## config.mk

```make
export PLATFORM = ihp-sg13g2
export DESIGN_NAME = fila_escrita_registradores
export DESIGN_NICKNAME = d
export VERILOG_FILES = /design/src/rtl/fila_escrita_registradores.sv
export SDC_FILE = /design/constraint.sdc
export NUM_CORES = 1
export LEC_CHECK = 0
export BUFFER_PORTS_ARGS = -buffer_cell sg13g2_buf_2
export CAP_MARGIN = 20
export CORE_MARGIN = 20
export CORE_UTILIZATION = 43
export CTS_BUF_LIST = sg13g2_buf_8
export DETAILED_ROUTE_END_ITERATION = 6
export GPL_TIMING_DRIVEN = 0
export SLEW_MARGIN = 20
export SYNTH_ARGS = -nofsm -noshare
export SYNTH_HDL_FRONTEND = slang
export SYNTH_SLANG_ARGS = --single-unit
```

## constraint.sdc

```tcl
create_clock -name sys_clock -period 6.96 [get_ports sys_clock]
set_clock_uncertainty 0.05 [all_clocks]
set_input_delay 1.044 -clock sys_clock [delete_from_list [all_inputs] [get_ports sys_clock]]
set_output_delay 1.044 -clock sys_clock [all_outputs]
set_load 0.005 [all_outputs]
```

## src/rtl/fila_escrita_registradores.sv

```systemverilog
// Write-back queue feeding the register bank write port.
// Buffers execute/memory results in order, drains at most one write per
// cycle into registered EscReg/Dado/RegWrite, and exposes a combinational
// bypass lookup so decode can see values not yet committed to the bank.
module fila_escrita_registradores #(
  parameter int unsigned PROFUNDIDADE = 4,
  parameter int unsigned LARGURA_DADO = 32,
  parameter int unsigned LARGURA_END  = 5
) (
  input  logic                                sys_clock,
  input  logic                                reset,
  input  logic                                EntValido,
  output logic                                EntPronto,
  input  logic [LARGURA_END-1:0]              EntReg,
  input  logic [LARGURA_DADO-1:0]             EntDado,
  input  logic                                Parar,
  output logic [LARGURA_END-1:0]              EscReg,
  output logic [LARGURA_DADO-1:0]             Dado,
  output logic                                RegWrite,
  input  logic [LARGURA_END-1:0]              ConsultaReg,
  output logic                                ConsultaAcerto,
  output logic [LARGURA_DADO-1:0]             ConsultaDado,
  output logic [$clog2(PROFUNDIDADE):0]       Ocupacao,
  output logic                                Vazia
);

  localparam int unsigned LARG_PTR  = (PROFUNDIDADE > 1) ? $clog2(PROFUNDIDADE) : 1;
  localparam int unsigned LARG_OCUP = $clog2(PROFUNDIDADE) + 1;

  // Queue storage and bookkeeping
  logic [LARGURA_END-1:0]  fila_reg_q  [PROFUNDIDADE];
  logic [LARGURA_DADO-1:0] fila_dado_q [PROFUNDIDADE];
  logic [LARG_PTR-1:0]     wr_ptr_q, wr_ptr_d;
  logic [LARG_PTR-1:0]     rd_ptr_q, rd_ptr_d;
  logic [LARG_OCUP-1:0]    ocup_q, ocup_d;
  logic                    cheia_q, cheia_d;
  logic                    vazia_q, vazia_d;

  // Output stage
  logic [LARGURA_END-1:0]  esc_reg_q, esc_reg_d;
  logic [LARGURA_DADO-1:0] dado_q, dado_d;
  logic                    reg_write_q, reg_write_d;

  // Handshake decode
  logic aceita;
  logic armazena;
  logic retira;

  // Accept/store/pop decisions; register 0 is accepted but never stored
  always_comb begin
    aceita   = EntValido && !cheia_q;
    armazena = aceita && (EntReg != '0);
    retira   = !Parar && (ocup_q != '0);
  end

  // Next-state for pointers, occupancy, flags and output stage
  always_comb begin
    wr_ptr_d    = wr_ptr_q;
    rd_ptr_d    = rd_ptr_q;
    ocup_d      = ocup_q;
    esc_reg_d   = esc_reg_q;
    dado_d      = dado_q;
    reg_write_d = 1'b0;

    if (armazena) begin
      wr_ptr_d = wr_ptr_q + LARG_PTR'(1);
    end

    if (retira) begin
      rd_ptr_d    = rd_ptr_q + LARG_PTR'(1);
      esc_reg_d   = fila_reg_q[rd_ptr_q];
      dado_d      = fila_dado_q[rd_ptr_q];
      reg_write_d = 1'b1;
    end

    case ({armazena, retira})
      2'b10:   ocup_d = ocup_q + LARG_OCUP'(1);
      2'b01:   ocup_d = ocup_q - LARG_OCUP'(1);
      default: ocup_d = ocup_q;
    endcase

    cheia_d = (ocup_d == LARG_OCUP'(PROFUNDIDADE));
    vazia_d = (ocup_d == '0);
  end

  // Control and output-stage registers; reset drops any in-flight write
  always_ff @(posedge sys_clock or posedge reset) begin
    if (reset) begin
      wr_ptr_q    <= '0;
      rd_ptr_q    <= '0;
      ocup_q      <= '0;
      cheia_q     <= 1'b0;
      vazia_q     <= 1'b1;
      esc_reg_q   <= '0;
      dado_q      <= '0;
      reg_write_q <= 1'b0;
    end else begin
      wr_ptr_q    <= wr_ptr_d;
      rd_ptr_q    <= rd_ptr_d;
      ocup_q      <= ocup_d;
      cheia_q     <= cheia_d;
      vazia_q     <= vazia_d;
      esc_reg_q   <= esc_reg_d;
      dado_q      <= dado_d;
      reg_write_q <= reg_write_d;
    end
  end

  // Entry storage; only slots below the occupancy count are meaningful
  always_ff @(posedge sys_clock or posedge reset) begin
    if (reset) begin
      for (int i = 0; i < int'(PROFUNDIDADE); i++) begin
        fila_reg_q[i]  <= '0;
        fila_dado_q[i] <= '0;
      end
    end else if (armazena) begin
      fila_reg_q[wr_ptr_q]  <= EntReg;
      fila_dado_q[wr_ptr_q] <= EntDado;
    end
  end

  // Bypass lookup: output stage first, then queue oldest to youngest so the
  // youngest matching entry wins
  always_comb begin
    logic [LARG_PTR-1:0] idx;
    ConsultaAcerto = 1'b0;
    ConsultaDado   = '0;
    idx            = '0;

    if (reg_write_q && (esc_reg_q == ConsultaReg)) begin
      ConsultaAcerto = 1'b1;
      ConsultaDado   = dado_q;
    end

    for (int i = 0; i < int'(PROFUNDIDADE); i++) begin
      idx = rd_ptr_q + LARG_PTR'(i);
      if ((LARG_OCUP'(i) < ocup_q) && (fila_reg_q[idx] == ConsultaReg)) begin
        ConsultaAcerto = 1'b1;
        ConsultaDado   = fila_dado_q[idx];
      end
    end

    if (ConsultaReg == '0) begin
      ConsultaAcerto = 1'b0;
      ConsultaDado   = '0;
    end
  end

  assign EntPronto = !cheia_q;
  assign Vazia     = vazia_q;
  assign Ocupacao  = ocup_q;
  assign EscReg    = esc_reg_q;
  assign Dado      = dado_q;
  assign RegWrite  = reg_write_q;

endmodule
```

== Word-level counts from Yosys, hierarchy flattened ==
Index checks and enable logic that the tools add are counted.

* Input port bits: 46
* Flip-flop bits (word level): 195
* Output and inout port bits: 76
* Logic and storage cells: 104

* $lt $le $gt $ge: 10
* Add/sub/neg operators: 6
* Equality and inequality tests: 8
* Reduce and logical (&&, ||, !) cells: 15
* Mux-type cells: 44
* Bitwise logic cells: 5

{| class="wikitable"
|+ Operators with widths
! cell !! number
|-
| $mux 32 || 15
|-
| $bmux 32 s2 || 4
|-
| $bwmux 128 || 1
|-
| $demux 32 s2 || 1
|-
| $mux 5 || 9
|-
| $bmux 5 s2 || 4
|-
| $eq 5x5->1 || 5
|-
| $bwmux 20 || 1
|-
| $ge 3x3->1 const B || 5
|-
| $not 2->3 || 5
|-
| $demux 5 s2 || 1
|-
| $logic_and 1x1->1 || 9
|-
| $mux 1 || 7
|-
| $lt 1x3->1 const A || 2
|-
| $lt 2x3->1 const A || 2
|-
| $pmux 3 s2 || 1
|-
| $logic_not 5->1 || 1
|-
| $reduce_bool 5->1 || 1
|-
| $add 2x1->2 const B || 2
|-
| $add 2x2->2 const B || 2
|-
| $add 3x1->3 const B || 1
|-
| $eq 3x3->1 const B || 1
|-
| $logic_not 3->1 || 1
|-
| $lt 3x1->1 const B || 1
|-
| 5 further kinds || 6
|}

== Depth between registers and ports, before layout ==
Gate-level depths: netlist of the first run.

* Word-level depth: 11
* Gate-level depth with buffers: 12
* Depth with buffers taken out: 7

== Worst setup path after synthesis of the first run ==
Ideal clock, no wire load.

* Path type: input to output
* Start point: in ConsultaReg[4]
* End point: out ConsultaDado[4]
* Data required time: 5.866 ns
* Arrival: 2.108 ns
* Stages: 10
* Buffers on the path: 3
* Slack: 3.758 ns
* Cells stage by stage: buf_4 > xor2_1 > nor4_1 > and3_1 > buf_2 > buf_1 > and2_1 > mux2_1 > nor2_1 > nor4_1

* Cells in the longest elaborated chain, start to end: 8
* Elaborated cells on any way between the ends: 17
* Classes of those cells: eq/ne (5); mux (6); reduce/logical (6)

{| class="wikitable"
|+ RTL lines
! what !! line !! RTL
|-
| start: declaration || 20 || <nowiki>input logic [LARGURA_END-1:0] ConsultaReg,</nowiki>
|-
| $eq 5x5->1 || 130 || <nowiki>if (reg_write_q && (esc_reg_q == ConsultaReg)) begin</nowiki>
|-
| $logic_and 1x1->1 || 130 ||
|-
| $mux 32 || 130 ||
|-
| $mux 32 (4 in series) || 137 || <nowiki>if ((LARG_OCUP'(i) < ocup_q) && (fila_reg_q[idx] == ConsultaReg)) begin</nowiki>
|-
| $mux 32 * || 143 || <nowiki>if (ConsultaReg == '0) begin</nowiki>
|-
| end: declaration || 22 || <nowiki>output logic [LARGURA_DADO-1:0] ConsultaDado,</nowiki>
|}

Every way passes the cells marked *; elsewhere a longest branch is shown, timed or not.

== Worst setup path in the final report of the first run ==
* Start point: reg rd_ptr_q[1]
* End point: out ConsultaDado[26]

* Cells in the longest elaborated chain, start to end: 11
* Elaborated cells on any way between the ends: 44
* Classes of those cells: add/sub (3); eq/ne (4); mux (29); bitwise (4); reduce/logical (4)

{| class="wikitable"
|+ RTL lines
! what !! line !! RTL
|-
| start: declaration || 34 || <nowiki>logic [LARG_PTR-1:0] rd_ptr_q, rd_ptr_d;</nowiki>
|-
| start signal: assignment || 99 || <nowiki>rd_ptr_q <= rd_ptr_d;</nowiki>
|-
| $add 2x1->2 / $not 2->3 (equally long branches) || 136, 137, 139 ||
|-
| $not 2->3 (not written as such) / $bmux 5 s2 (equally long branches) || 137, 139 ||
|-
| $bmux 5 s2 / $mux 5 (equally long branches) || 137 ||
|-
| $mux 5 (not written as such) || 137 ||
|-
| $mux 5 (not written as such) / $eq 5x5->1 (equally long branches) || 137 ||
|-
| $eq 5x5->1 / $logic_and 1x1->1 (equally long branches) || 137 ||
|-
| $logic_and 1x1->1 / $mux 32 (equally long branches) || 137 ||
|-
| $mux 32 (2 in series) || 137 ||
|-
| $mux 32 * || 137 ||
|-
| $mux 32 * || 143 ||
|}

Every way passes the cells marked *; elsewhere a longest branch is shown, timed or not. The select of a mux whose other input is x is not followed.

==> results of run 1 <==
## how the worst max path moves through the flow
stage	start	to	slack, ns	cells past startpoint
after floorplan	reset	Dado[0]	2.35	1
after global placement	reset	Dado[2]	0.90	2
after detailed placement	rd_ptr_q[1]	ConsultaDado[26]	2.82	14
after CTS	rd_ptr_q[1]	ConsultaDado[26]	2.45	14
after global routing	rd_ptr_q[1]	ConsultaDado[26]	2.27	14
final	rd_ptr_q[1]	ConsultaDado[26]	2.42	14
## layer usage
layer	routed length [um]	vias up	GRT usage
Metal3	27700	235	0.175
Metal5	29	-	0
Metal4	1690	6	0.00397
Metal1	-	4544	-
Metal2	28200	4637	0.233
## area by class of cell
class	count	share of cell area
sequential	195	0.364
clock buffer	49	0.0440
inverter	12	0.00249
multi-input combinational	664	0.475
timing repair buffer	229	0.0716
clock inverter	3	0.000622
buffer	93	0.0420
## state kept, by name (all words and copies together), names as in the netlist
register	cells
Dado	32
Ocupacao	3
RegWrite	1
EscReg	5
cheia_q	1
wr_ptr_q	2
Vazia	1
fila_dado_q	128
rd_ptr_q	2
fila_reg_q	20
## Yosys cell counts (2+ instances only)
cell type / count
mux2_1: 230
dfrbpq_1: 195
mux4_1: 133
nor2_1: 63
buf_1: 48
o21ai_1: 41
nor3_1: 40
nor4_2: 29
and2_1: 23
xnor2_1: 22
buf_2: 21
a21oi_1: 16
a21o_1: 12
inv_1: 12
nand2_1: 11
nand2b_1: 11
buf_4: 10
buf_8: 10
nor4_1: 10
xor2_1: 9
buf_16: 4
or2_1: 3
and3_1: 2
nand3_1: 2
or3_1: 2
## power by group
part	switching [mW]	internal [mW]
Combinational	1.09	1.76
Clock	0.329	0.517
Sequential	0.408	2.30
Total	1.83	4.58
## cell families (layout without fill, tap and decap cells)
family	Yosys count	after routing	share of synthesized area
muxes	363	363	0.399
and+or+nand+nor	200	200	0.0903
DFF	195	195	0.412
buffers and inverters	105	386	0.0503
AOI/OAI and AO/OA	70	70	0.0295
xor gates and xnor gates	31	31	0.0194
## worst max-delay path, cell delays in order, from the launching register on
cell and delay (ns):
dfrbpq_1 0.21, buf_16 0.09, buf_1 0.29, buf_8 0.17
buf_1 0.25, buf_8 0.15, buf_1 0.21, buf_4 0.19
buf_1 0.27, buf_1 0.21, buf_1 0.41, mux4_1 0.27
nor3_1 0.05, nor4_2 0.22, buf_2 0.14
==> impl_metrics.env, run 1 <==
export IMPL_drive_above_1_share=0.195
export IMPL_vias=9422
export IMPL_wl_um=57600
export IMPL_post_route_drc_count=0
export IMPL_num_tap_cells=0
export IMPL_die_height_um=272
export IMPL_status="finished with violations"
export IMPL_hpwl_um=45100
export IMPL_synth_ff_type="dfrbpq_1"
export IMPL_layout_commonest_cell="mux2_1"
export IMPL_min_from="wr_ptr_q[0]"
export IMPL_diodes=0
export IMPL_hold_violations=0
export IMPL_power_density_mw_per_mm2=244
export IMPL_regArea_mm2=0.00955
export IMPL_post_place_cells=1193
export IMPL_synth_cell_types=30
export IMPL_worstPathRequired_ns=5.87
export IMPL_hold_class="flip-flop to flip-flop"
export IMPL_portBuffers=119
export IMPL_rr_endpoint="rd_ptr_q[1]"
export IMPL_cts_resized=0
export IMPL_root_buffer="buf_8"
export IMPL_cts_tree="built"
export IMPL_cts_htree_levels=5
export IMPL_cts_setup_buffers=0
export IMPL_die_w_um=272
export IMPL_synth_area_mm2=0.0232
export IMPL_cp_max_fo=8
export IMPL_synth_ff_latch_count=195
export IMPL_holdPathEnd="wr_ptr_q[0]"
export IMPL_ir_worst_vdd_mv=2.25
export IMPL_slew_headroom=0.794
export IMPL_synth_area_top_cells="dfrbpq_1 41%, mux4_1 22%, mux2_1 18%, nor4_2 2.7%, nor2_1 2.0%"
export IMPL_dieArea_mm2=0.0741
export IMPL_p_total_mw=6.41
export IMPL_synth_top_cell_by_area="dfrbpq_1"
export IMPL_violations="max-fanout violations"
export IMPL_drt_iter0_markers=482
export IMPL_wire_per_inst_um=46.2
export IMPL_layout_setup_ws_ns=2.42
export IMPL_layout_cells_non_filler=1245
export IMPL_fp_row_count=60
export IMPL_grtUsageTotal=0.102
export IMPL_holdPathStages=1
export IMPL_synth_avg_cell_area_um2=24.1
export IMPL_timing_rr_start="rd_ptr_q[1]"
export IMPL_firstDrtPassIters=4
export IMPL_place_ws_ns=2.82
export IMPL_clock_latency_ns=0.32
export IMPL_syn_to_final_growth_pct=13.2
export IMPL_fillCellCount=2808
export IMPL_viasPerCell=7.57
export IMPL_fin_crit_sh=0.652
export IMPL_cp_arrival_ns=3.45
export IMPL_grt_pass1_wl_um=82400
export IMPL_cts_inserted_buffers=49
export IMPL_synth_yosys_seq_area_share=0.412
export IMPL_synth_top_area_share=0.412
export IMPL_setup_tns_ns=0
export IMPL_finish_utilization=0.499
export IMPL_yosysWarnings=1
export IMPL_final_antenna_net_count=0
export IMPL_syn_num_nets=1010
export IMPL_antenna_found_initial=0
export IMPL_clock_path_buffers=3
export IMPL_mostFrequentLayoutCells="230 x mux2_1, 195 x dfrbpq_1, 158 x buf_1"
export IMPL_crit_path_end_kind="output port"
export IMPL_clkTransAtPathRegs_ns=0.03
export IMPL_ioPinCount=122
export IMPL_placed_cell_area_mm2=0.0251
export IMPL_globalRouteOverflowTotal=0
export IMPL_grt_max_degree=17
export IMPL_reg2regPathDepth=11
export IMPL_multi_input_area_mm2=0.0125
export IMPL_finish_net_count=1290
export IMPL_globalplace_congestion=0.517
export IMPL_cp_start_kind="flip-flop"
export IMPL_grt_pass1_vias=10077
export IMPL_fin_crit_ns=4.54
export IMPL_hold_ws_ns=0.275
export IMPL_drv_cap=0
export IMPL_start_util=0.441
export IMPL_fin_area_mm2=0.0262
export IMPL_fmax_mhz=220
export IMPL_finalSetupViolCount=0
export IMPL_r2r_slack_ns=4.28
export IMPL_fanout_violations=1
export IMPL_rsz0062_at_grt="false"
export IMPL_cts_num_sinks=195
export IMPL_synth_cells=964
export IMPL_core_area_mm2=0.0526
export IMPL_worstMarginPinSlew_ns=0.517
export IMPL_final_max_slew_violation_count=0
export IMPL_crit_type="flip-flop to output port"
export IMPL_p_leak_nw=1840
export IMPL_hold_buffers=0
No activity file was read; power rests on OpenSTA's default activity.
==> run 2: changes to the inputs <==
Clock period 6.96 ns to 4.1 ns, I/O delays scaled along.
==> run 2 against run 1 <==
  * The run still ends with max-fanout violations unresolved
  * Design area grew 0.10%
  * Highest routed layer unchanged
  * First-iteration DRC count increased by 39%
  * Utilization up 0.052 points
  * Hold slack worse by 0.017 ns
  * Register-to-register slack worse by 2.9 ns
  * Count of clock-buffer cells in the layout did not move
==> impl_metrics.env, run 2 (synthesis results as in run 1) <==
export IMPL_violations="max-fanout violations"
export IMPL_p_total_mw=10.9
export IMPL_wl_um=58000
export IMPL_drive_above_1_share=0.197
export IMPL_cp_top_family="buffers and inverters"
export IMPL_layout_cells_non_filler=1248
export IMPL_wire_per_inst_um=46.5
export IMPL_dieArea_mm2=0.0741
export IMPL_fanout_violations=1
export IMPL_firstDrtPassIters=4
export IMPL_hpwl_um=45000
export IMPL_cpPeakStageDelay_ns=0.30
export IMPL_largest_register_ffs=128
export IMPL_cp_max_fo=8
export IMPL_fmax_mhz=255
export IMPL_wl_metal4_um=2160
export IMPL_wl_metal2_um=27800
export IMPL_slew_headroom=0.789
export IMPL_cp_start_kind="flip-flop"
export IMPL_drv_cap=0
export IMPL_p_leak_nw=1840
export IMPL_crit_chain="buf_16, buf_1, buf_8, buf_1, buf_8, buf_1, buf_1, buf_1, buf_1, buf_1, mux4_1, nor2_1, nor4_2, buf_2"
export IMPL_r2r_slack_ns=1.41
export IMPL_p_switching_mw=3.13
export IMPL_antenna_found_initial=0
export IMPL_post_place_cells=1196
export IMPL_grt_pass1_vias=9838
export IMPL_diodes=0
export IMPL_fin_crit_sh=0.956
export IMPL_crit_path_top_delay_cell="buf_1"
export IMPL_worstMarginPinSlew_ns=0.529
export IMPL_cp_startpoint="rd_ptr_q[1]"
export IMPL_crit_top_cell="buf_1"
export IMPL_cp_arrival_ns=3.26
export IMPL_die_w_um=272
export IMPL_cts_inserted_buffers=49
export IMPL_cts_tree="built"
export IMPL_final_max_slew_violation_count=0
export IMPL_clkPwrFrac=0.133
export IMPL_globalplace_congestion=0.505
export IMPL_clock_path_buffers=3
export IMPL_setup_tns_ns=0
export IMPL_timing_critical_path_to="ConsultaDado[26]"
export IMPL_power_density_mw_per_mm2=415
export IMPL_crit_path_end_kind="output port"
export IMPL_drt_iter0_markers=668
export IMPL_grt_max_degree=17
export IMPL_fin_crit_ns=3.92
export IMPL_finalSetupViolCount=0
export IMPL_post_route_drc_count=0
export IMPL_wl_metal3_um=27700
export IMPL_fillCellCount=2838
export IMPL_hold_class="flip-flop to flip-flop"
export IMPL_status="finished with violations"
export IMPL_fp_row_count=60
export IMPL_root_buffer="buf_8"
export IMPL_swShare=0.287
export IMPL_cts_num_sinks=195
export IMPL_finish_utilization=0.500
export IMPL_cts_setup_buffers=0
export IMPL_globalRouteOverflowTotal=0
export IMPL_rsz0062_at_grt="false"
export IMPL_core_area_mm2=0.0526
export IMPL_die_height_um=272
export IMPL_viasPerCell=7.59
export IMPL_num_tap_cells=0
export IMPL_crit_type="flip-flop to output port"
export IMPL_grt_pass1_wl_um=83000
export IMPL_path_depth=14
export IMPL_seq_power_share=0.422
export IMPL_combPwrFrac=0.444
export IMPL_reg2regPathDepth=11
export IMPL_vias=9476
export IMPL_ir_worst_vdd_mv=5.96
export IMPL_start_util=0.441
export IMPL_worstPathRequired_ns=3.43
export IMPL_largest_register="fila_dado_q"
export IMPL_layout_commonest_cell="mux2_1"
export IMPL_clkTransAtPathRegs_ns=0.03
export IMPL_cts_htree_levels=5
export IMPL_cp_num_buf_inv=11
export IMPL_portBuffers=119
export IMPL_mostFrequentLayoutCells="230 x mux2_1, 195 x dfrbpq_1, 159 x buf_1"
export IMPL_timing_rr_start="rd_ptr_q[1]"
export IMPL_ioPinCount=122
export IMPL_grtUsageTotal=0.102
export IMPL_internal_power_mw=7.77
export IMPL_hold_violations=0
export IMPL_finish_net_count=1293
export IMPL_final_antenna_net_count=0
export IMPL_syn_to_final_growth_pct=13.3
export IMPL_rr_endpoint="rd_ptr_q[1]"
export IMPL_clock_latency_ns=0.31
[run 2: changes by cell type in the layout (fill, tap and decap cells not counted), sizes merged]
cell and delta:
buf +3
[run 2: worst min path at each step]
| stage | startpoint | to | slack (ns) | cells past startpoint |
|---|---|---|---|---|
| after floorplan | Dado[31] | Dado[31] | 0.23 | 2 |
| after global placement | Dado[31] | Dado[31] | 0.24 | 2 |
| after detailed placement | Dado[31] | Dado[31] | 0.24 | 2 |
| after CTS | Dado[31] | Dado[31] | 0.25 | 2 |
| after global routing | wr_ptr_q[0] | wr_ptr_q[0] | 0.29 | 1 |
| final | Dado[31] | Dado[31] | 0.26 | 2 |
[run 2: final cells by class]
cell class                 instances  area [um^2]  share of cell area
inverter                          12         67.1             0.00256
clock inverter                     3         16.3            0.000622
clock buffer                      49         1160              0.0440
sequential                       195         9550               0.364
buffer                            93         1100              0.0419
timing repair buffer             232         1900              0.0725
multi-input combinational        664        12500               0.475
[run 2: stage by stage]
stage          hold slack, ns  worst slack (ns)  cell area [um^2]
2_1_floorplan           0.230              1.55             23200
3_3_place_gp            0.239             0.725             24300
3_5_place_dp            0.244             0.481             25100
4_1_cts                 0.253             0.116             26300
5_1_grt                 0.285            0.0255             26300
6_report                0.258             0.179             26300
[run 2: timing repair]
action                                 4_1_cts  5_1_grt
endpoints found under the hold margin        0        0
resized for setup                            0        2
setup endpoints to repair                    0        6
hold buffers                                 0        0
[run 2: per-layer routing]
metal | GRT usage | part of all wire | vias to the layer above
Metal4 | 0.00134 | 0.037 | 6
Metal3 | 0.175 | 0.48 | 297
Metal5 | 0.00154 | 0.0041 | -
Metal1 | - | - | 4550
Metal2 | 0.237 | 0.48 | 4623
[run 2: power by group through the flow]
stage	Combinational, mW	Sequential (mW)	Clock [mW]
2_1_floorplan	3.69	4.38	0
3_3_place_gp	4.62	4.60	0
3_5_place_dp	4.80	4.61	0
4_1_cts	4.82	4.59	1.45
5_1_grt	5.11	4.70	1.54
6_report	4.85	4.60	1.45
[run 2: worst register-to-register path: cells and delay by family (launching register included)]
kind	cells	stage delay (ns)
buf+inv	10	2.13
xor+xnor	1	0.16
flops	1	0.22
==> run 3: changes to the inputs <==
Settings changed: REMOVE_ABC_BUFFERS from default to 1.
==> run 3 against run 2 <==
  * The run still ends with max-fanout violations unresolved
  * Critical path depth unchanged
  * Combinational power is 7.8% lower
  * Die area stayed put
  * Sequential share of layout area grew 0.94 points
  * Sequential power is essentially flat
  * Global-route usage is 0.75 points lower
  * Register-to-register slack better by 0.66 ns
  * Hold slack got worse by 0.0018 ns
  * Sequential cell count stayed put
  * Count of clock-buffer cells in the layout unchanged
  * Via count is 4.5% lower
  * Largest cell class unchanged
  * Largest power group is now sequential cells
  * Highest routed layer unchanged
==> impl_metrics.env, run 3 (synthesis results as in run 1) <==
export IMPL_status="finished with violations"
export IMPL_violations="max-fanout violations"
export IMPL_cts_tree="built"
export IMPL_r2r_slack_ns=2.07
export IMPL_num_tap_cells=0
export IMPL_cts_num_sinks=195
export IMPL_clock_latency_ns=0.31
export IMPL_fin_crit_sh=0.929
export IMPL_hold_buffers=0
export IMPL_drt_iter0_markers=516
export IMPL_cts_inserted_buffers=49
export IMPL_root_buffer="buf_8"
export IMPL_cp_startpoint="rd_ptr_q[1]"
export IMPL_die_height_um=272
export IMPL_p_total_mw=10.5
export IMPL_finish_net_count=1255
export IMPL_post_route_drc_count=0
export IMPL_swShare=0.275
export IMPL_grtUsageTotal=0.0947
export IMPL_crit_path_end_kind="output port"
export IMPL_timing_critical_path_to="ConsultaDado[31]"
export IMPL_hold_class="flip-flop to flip-flop"
export IMPL_timing_rr_start="cheia_q"
export IMPL_largest_register="fila_dado_q"
export IMPL_worstPathRequired_ns=3.43
export IMPL_grt_pass1_wl_um=78500
export IMPL_hpwl_um=39900
export IMPL_internal_power_mw=7.61
export IMPL_clkPwrFrac=0.138
export IMPL_wl_metal3_um=24900
export IMPL_clkTransAtPathRegs_ns=0.03
export IMPL_globalRouteOverflowTotal=0
export IMPL_p_switching_mw=2.89
export IMPL_fin_crit_ns=3.81
export IMPL_crit_type="flip-flop to output port"
export IMPL_globalplace_congestion=0.494
export IMPL_worstMarginPinSlew_ns=0.410
export IMPL_reg2regPathDepth=7
export IMPL_cp_start_kind="flip-flop"
export IMPL_layout_commonest_cell="mux2_1"
export IMPL_wire_per_inst_um=44.7
export IMPL_die_w_um=272
export IMPL_viasPerCell=7.48
export IMPL_antenna_found_initial=0
export IMPL_clock_path_buffers=3
export IMPL_firstDrtPassIters=4
export IMPL_syn_to_final_growth_pct=10.4
export IMPL_seq_power_share=0.436
export IMPL_final_max_slew_violation_count=0
export IMPL_p_leak_nw=1860
export IMPL_cts_htree_levels=5
export IMPL_mostFrequentLayoutCells="230 x mux2_1, 195 x dfrbpq_1, 147 x buf_1"
export IMPL_grt_pass1_vias=9464
export IMPL_hold_violations=0
export IMPL_diodes=0
export IMPL_fmax_mhz=262
export IMPL_wl_metal2_um=28000
export IMPL_cp_arrival_ns=3.15
export IMPL_fanout_violations=1
export IMPL_rr_endpoint="fila_dado_q[77]"
export IMPL_setup_tns_ns=0
export IMPL_cp_max_fo=8
export IMPL_vias=9054
export IMPL_finalSetupViolCount=0
export IMPL_ir_worst_vdd_mv=7.10
export IMPL_ioPinCount=122
export IMPL_core_area_mm2=0.0526
export IMPL_wl_metal4_um=1170
export IMPL_wl_um=54100
export IMPL_power_density_mw_per_mm2=410
export IMPL_final_antenna_net_count=0
export IMPL_combPwrFrac=0.426
export IMPL_slew_headroom=0.837
export IMPL_rsz0062_at_grt="false"
export IMPL_drive_above_1_share=0.181
export IMPL_grt_max_degree=17
export IMPL_fp_row_count=60
export IMPL_largest_register_ffs=128
export IMPL_start_util=0.441
export IMPL_portBuffers=121
export IMPL_drv_cap=0
export IMPL_dieArea_mm2=0.0741
[run 3: cell type report]
type | count | area, um^2
Fill cell | 2896 | 27000
Clock buffer | 49 | 1160
Clock inverter | 3 | 16.3
Inverter | 12 | 65.3
Multi-Input combinational cell | 664 | 12500
Sequential cell | 195 | 9550
Timing Repair Buffer | 287 | 2340
[run 3: worst min-delay path by stage]
| stage | startpoint | end | slack, ns | cells past startpoint |
|---|---|---|---|---|
| after floorplan | Dado[31] | Dado[31] | 0.23 | 2 |
| after global placement | Dado[31] | Dado[31] | 0.24 | 2 |
| after detailed placement | Dado[31] | Dado[31] | 0.24 | 2 |
| after CTS | Dado[31] | Dado[31] | 0.25 | 2 |
| after global routing | Dado[31] | Dado[31] | 0.28 | 2 |
| final | Dado[31] | Dado[31] | 0.26 | 2 |
[run 3: what timing repair did]
action | CTS | global route
pin swaps | 0 | 0
gates resized for setup | 16 | 4
setup endpoints to repair | 33 | 23
setup buffers | 0 | 2
[run 3: through the flow]
step	hold WS (ns)	cell area [um^2]	util	setup WS [ns]	instances
floorplan	0.230	22100	-	-2.86	871
global placement	0.240	23200	0.441	-6.93	992
detailed placement	0.243	24400	0.464	-0.0977	1156
CTS	0.252	25600	0.486	0.0602	1208
global route	0.275	25600	0.487	0.0160	1210
finish	0.256	25600	0.487	0.289	1210
[run 3: power by group through the flow]
stage               registers (mW)  clock network [mW]  logic [mW]
floorplan                     4.77                   0        4.83
global placement              5.03                   0        5.99
detailed placement            4.59                   0        4.46
CTS                           4.57                1.45        4.49
global route                  4.68                1.53        4.75
finish                        4.58                1.45        4.47
[run 3: layer usage]
metal / track usage / share of wire
Metal4: 0.00240 / 0.022
Metal5: 0 / 0.000074
Metal2: 0.226 / 0.52
Metal3: 0.158 / 0.46
[run 3: worst max-delay path: stages, from the launching register on]
cell	delay [ns]
dfrbpq_1	0.21
buf_1	0.17
buf_2	0.19
buf_2	0.18
buf_2	0.21
mux4_1	0.29
xnor2_1	0.08
nand4_1	0.14
nor3_2	0.20
buf_1	0.29
buf_1	0.30
a21o_1	0.14
a21oi_1	0.08
nor4_2	0.22
buf_2	0.14
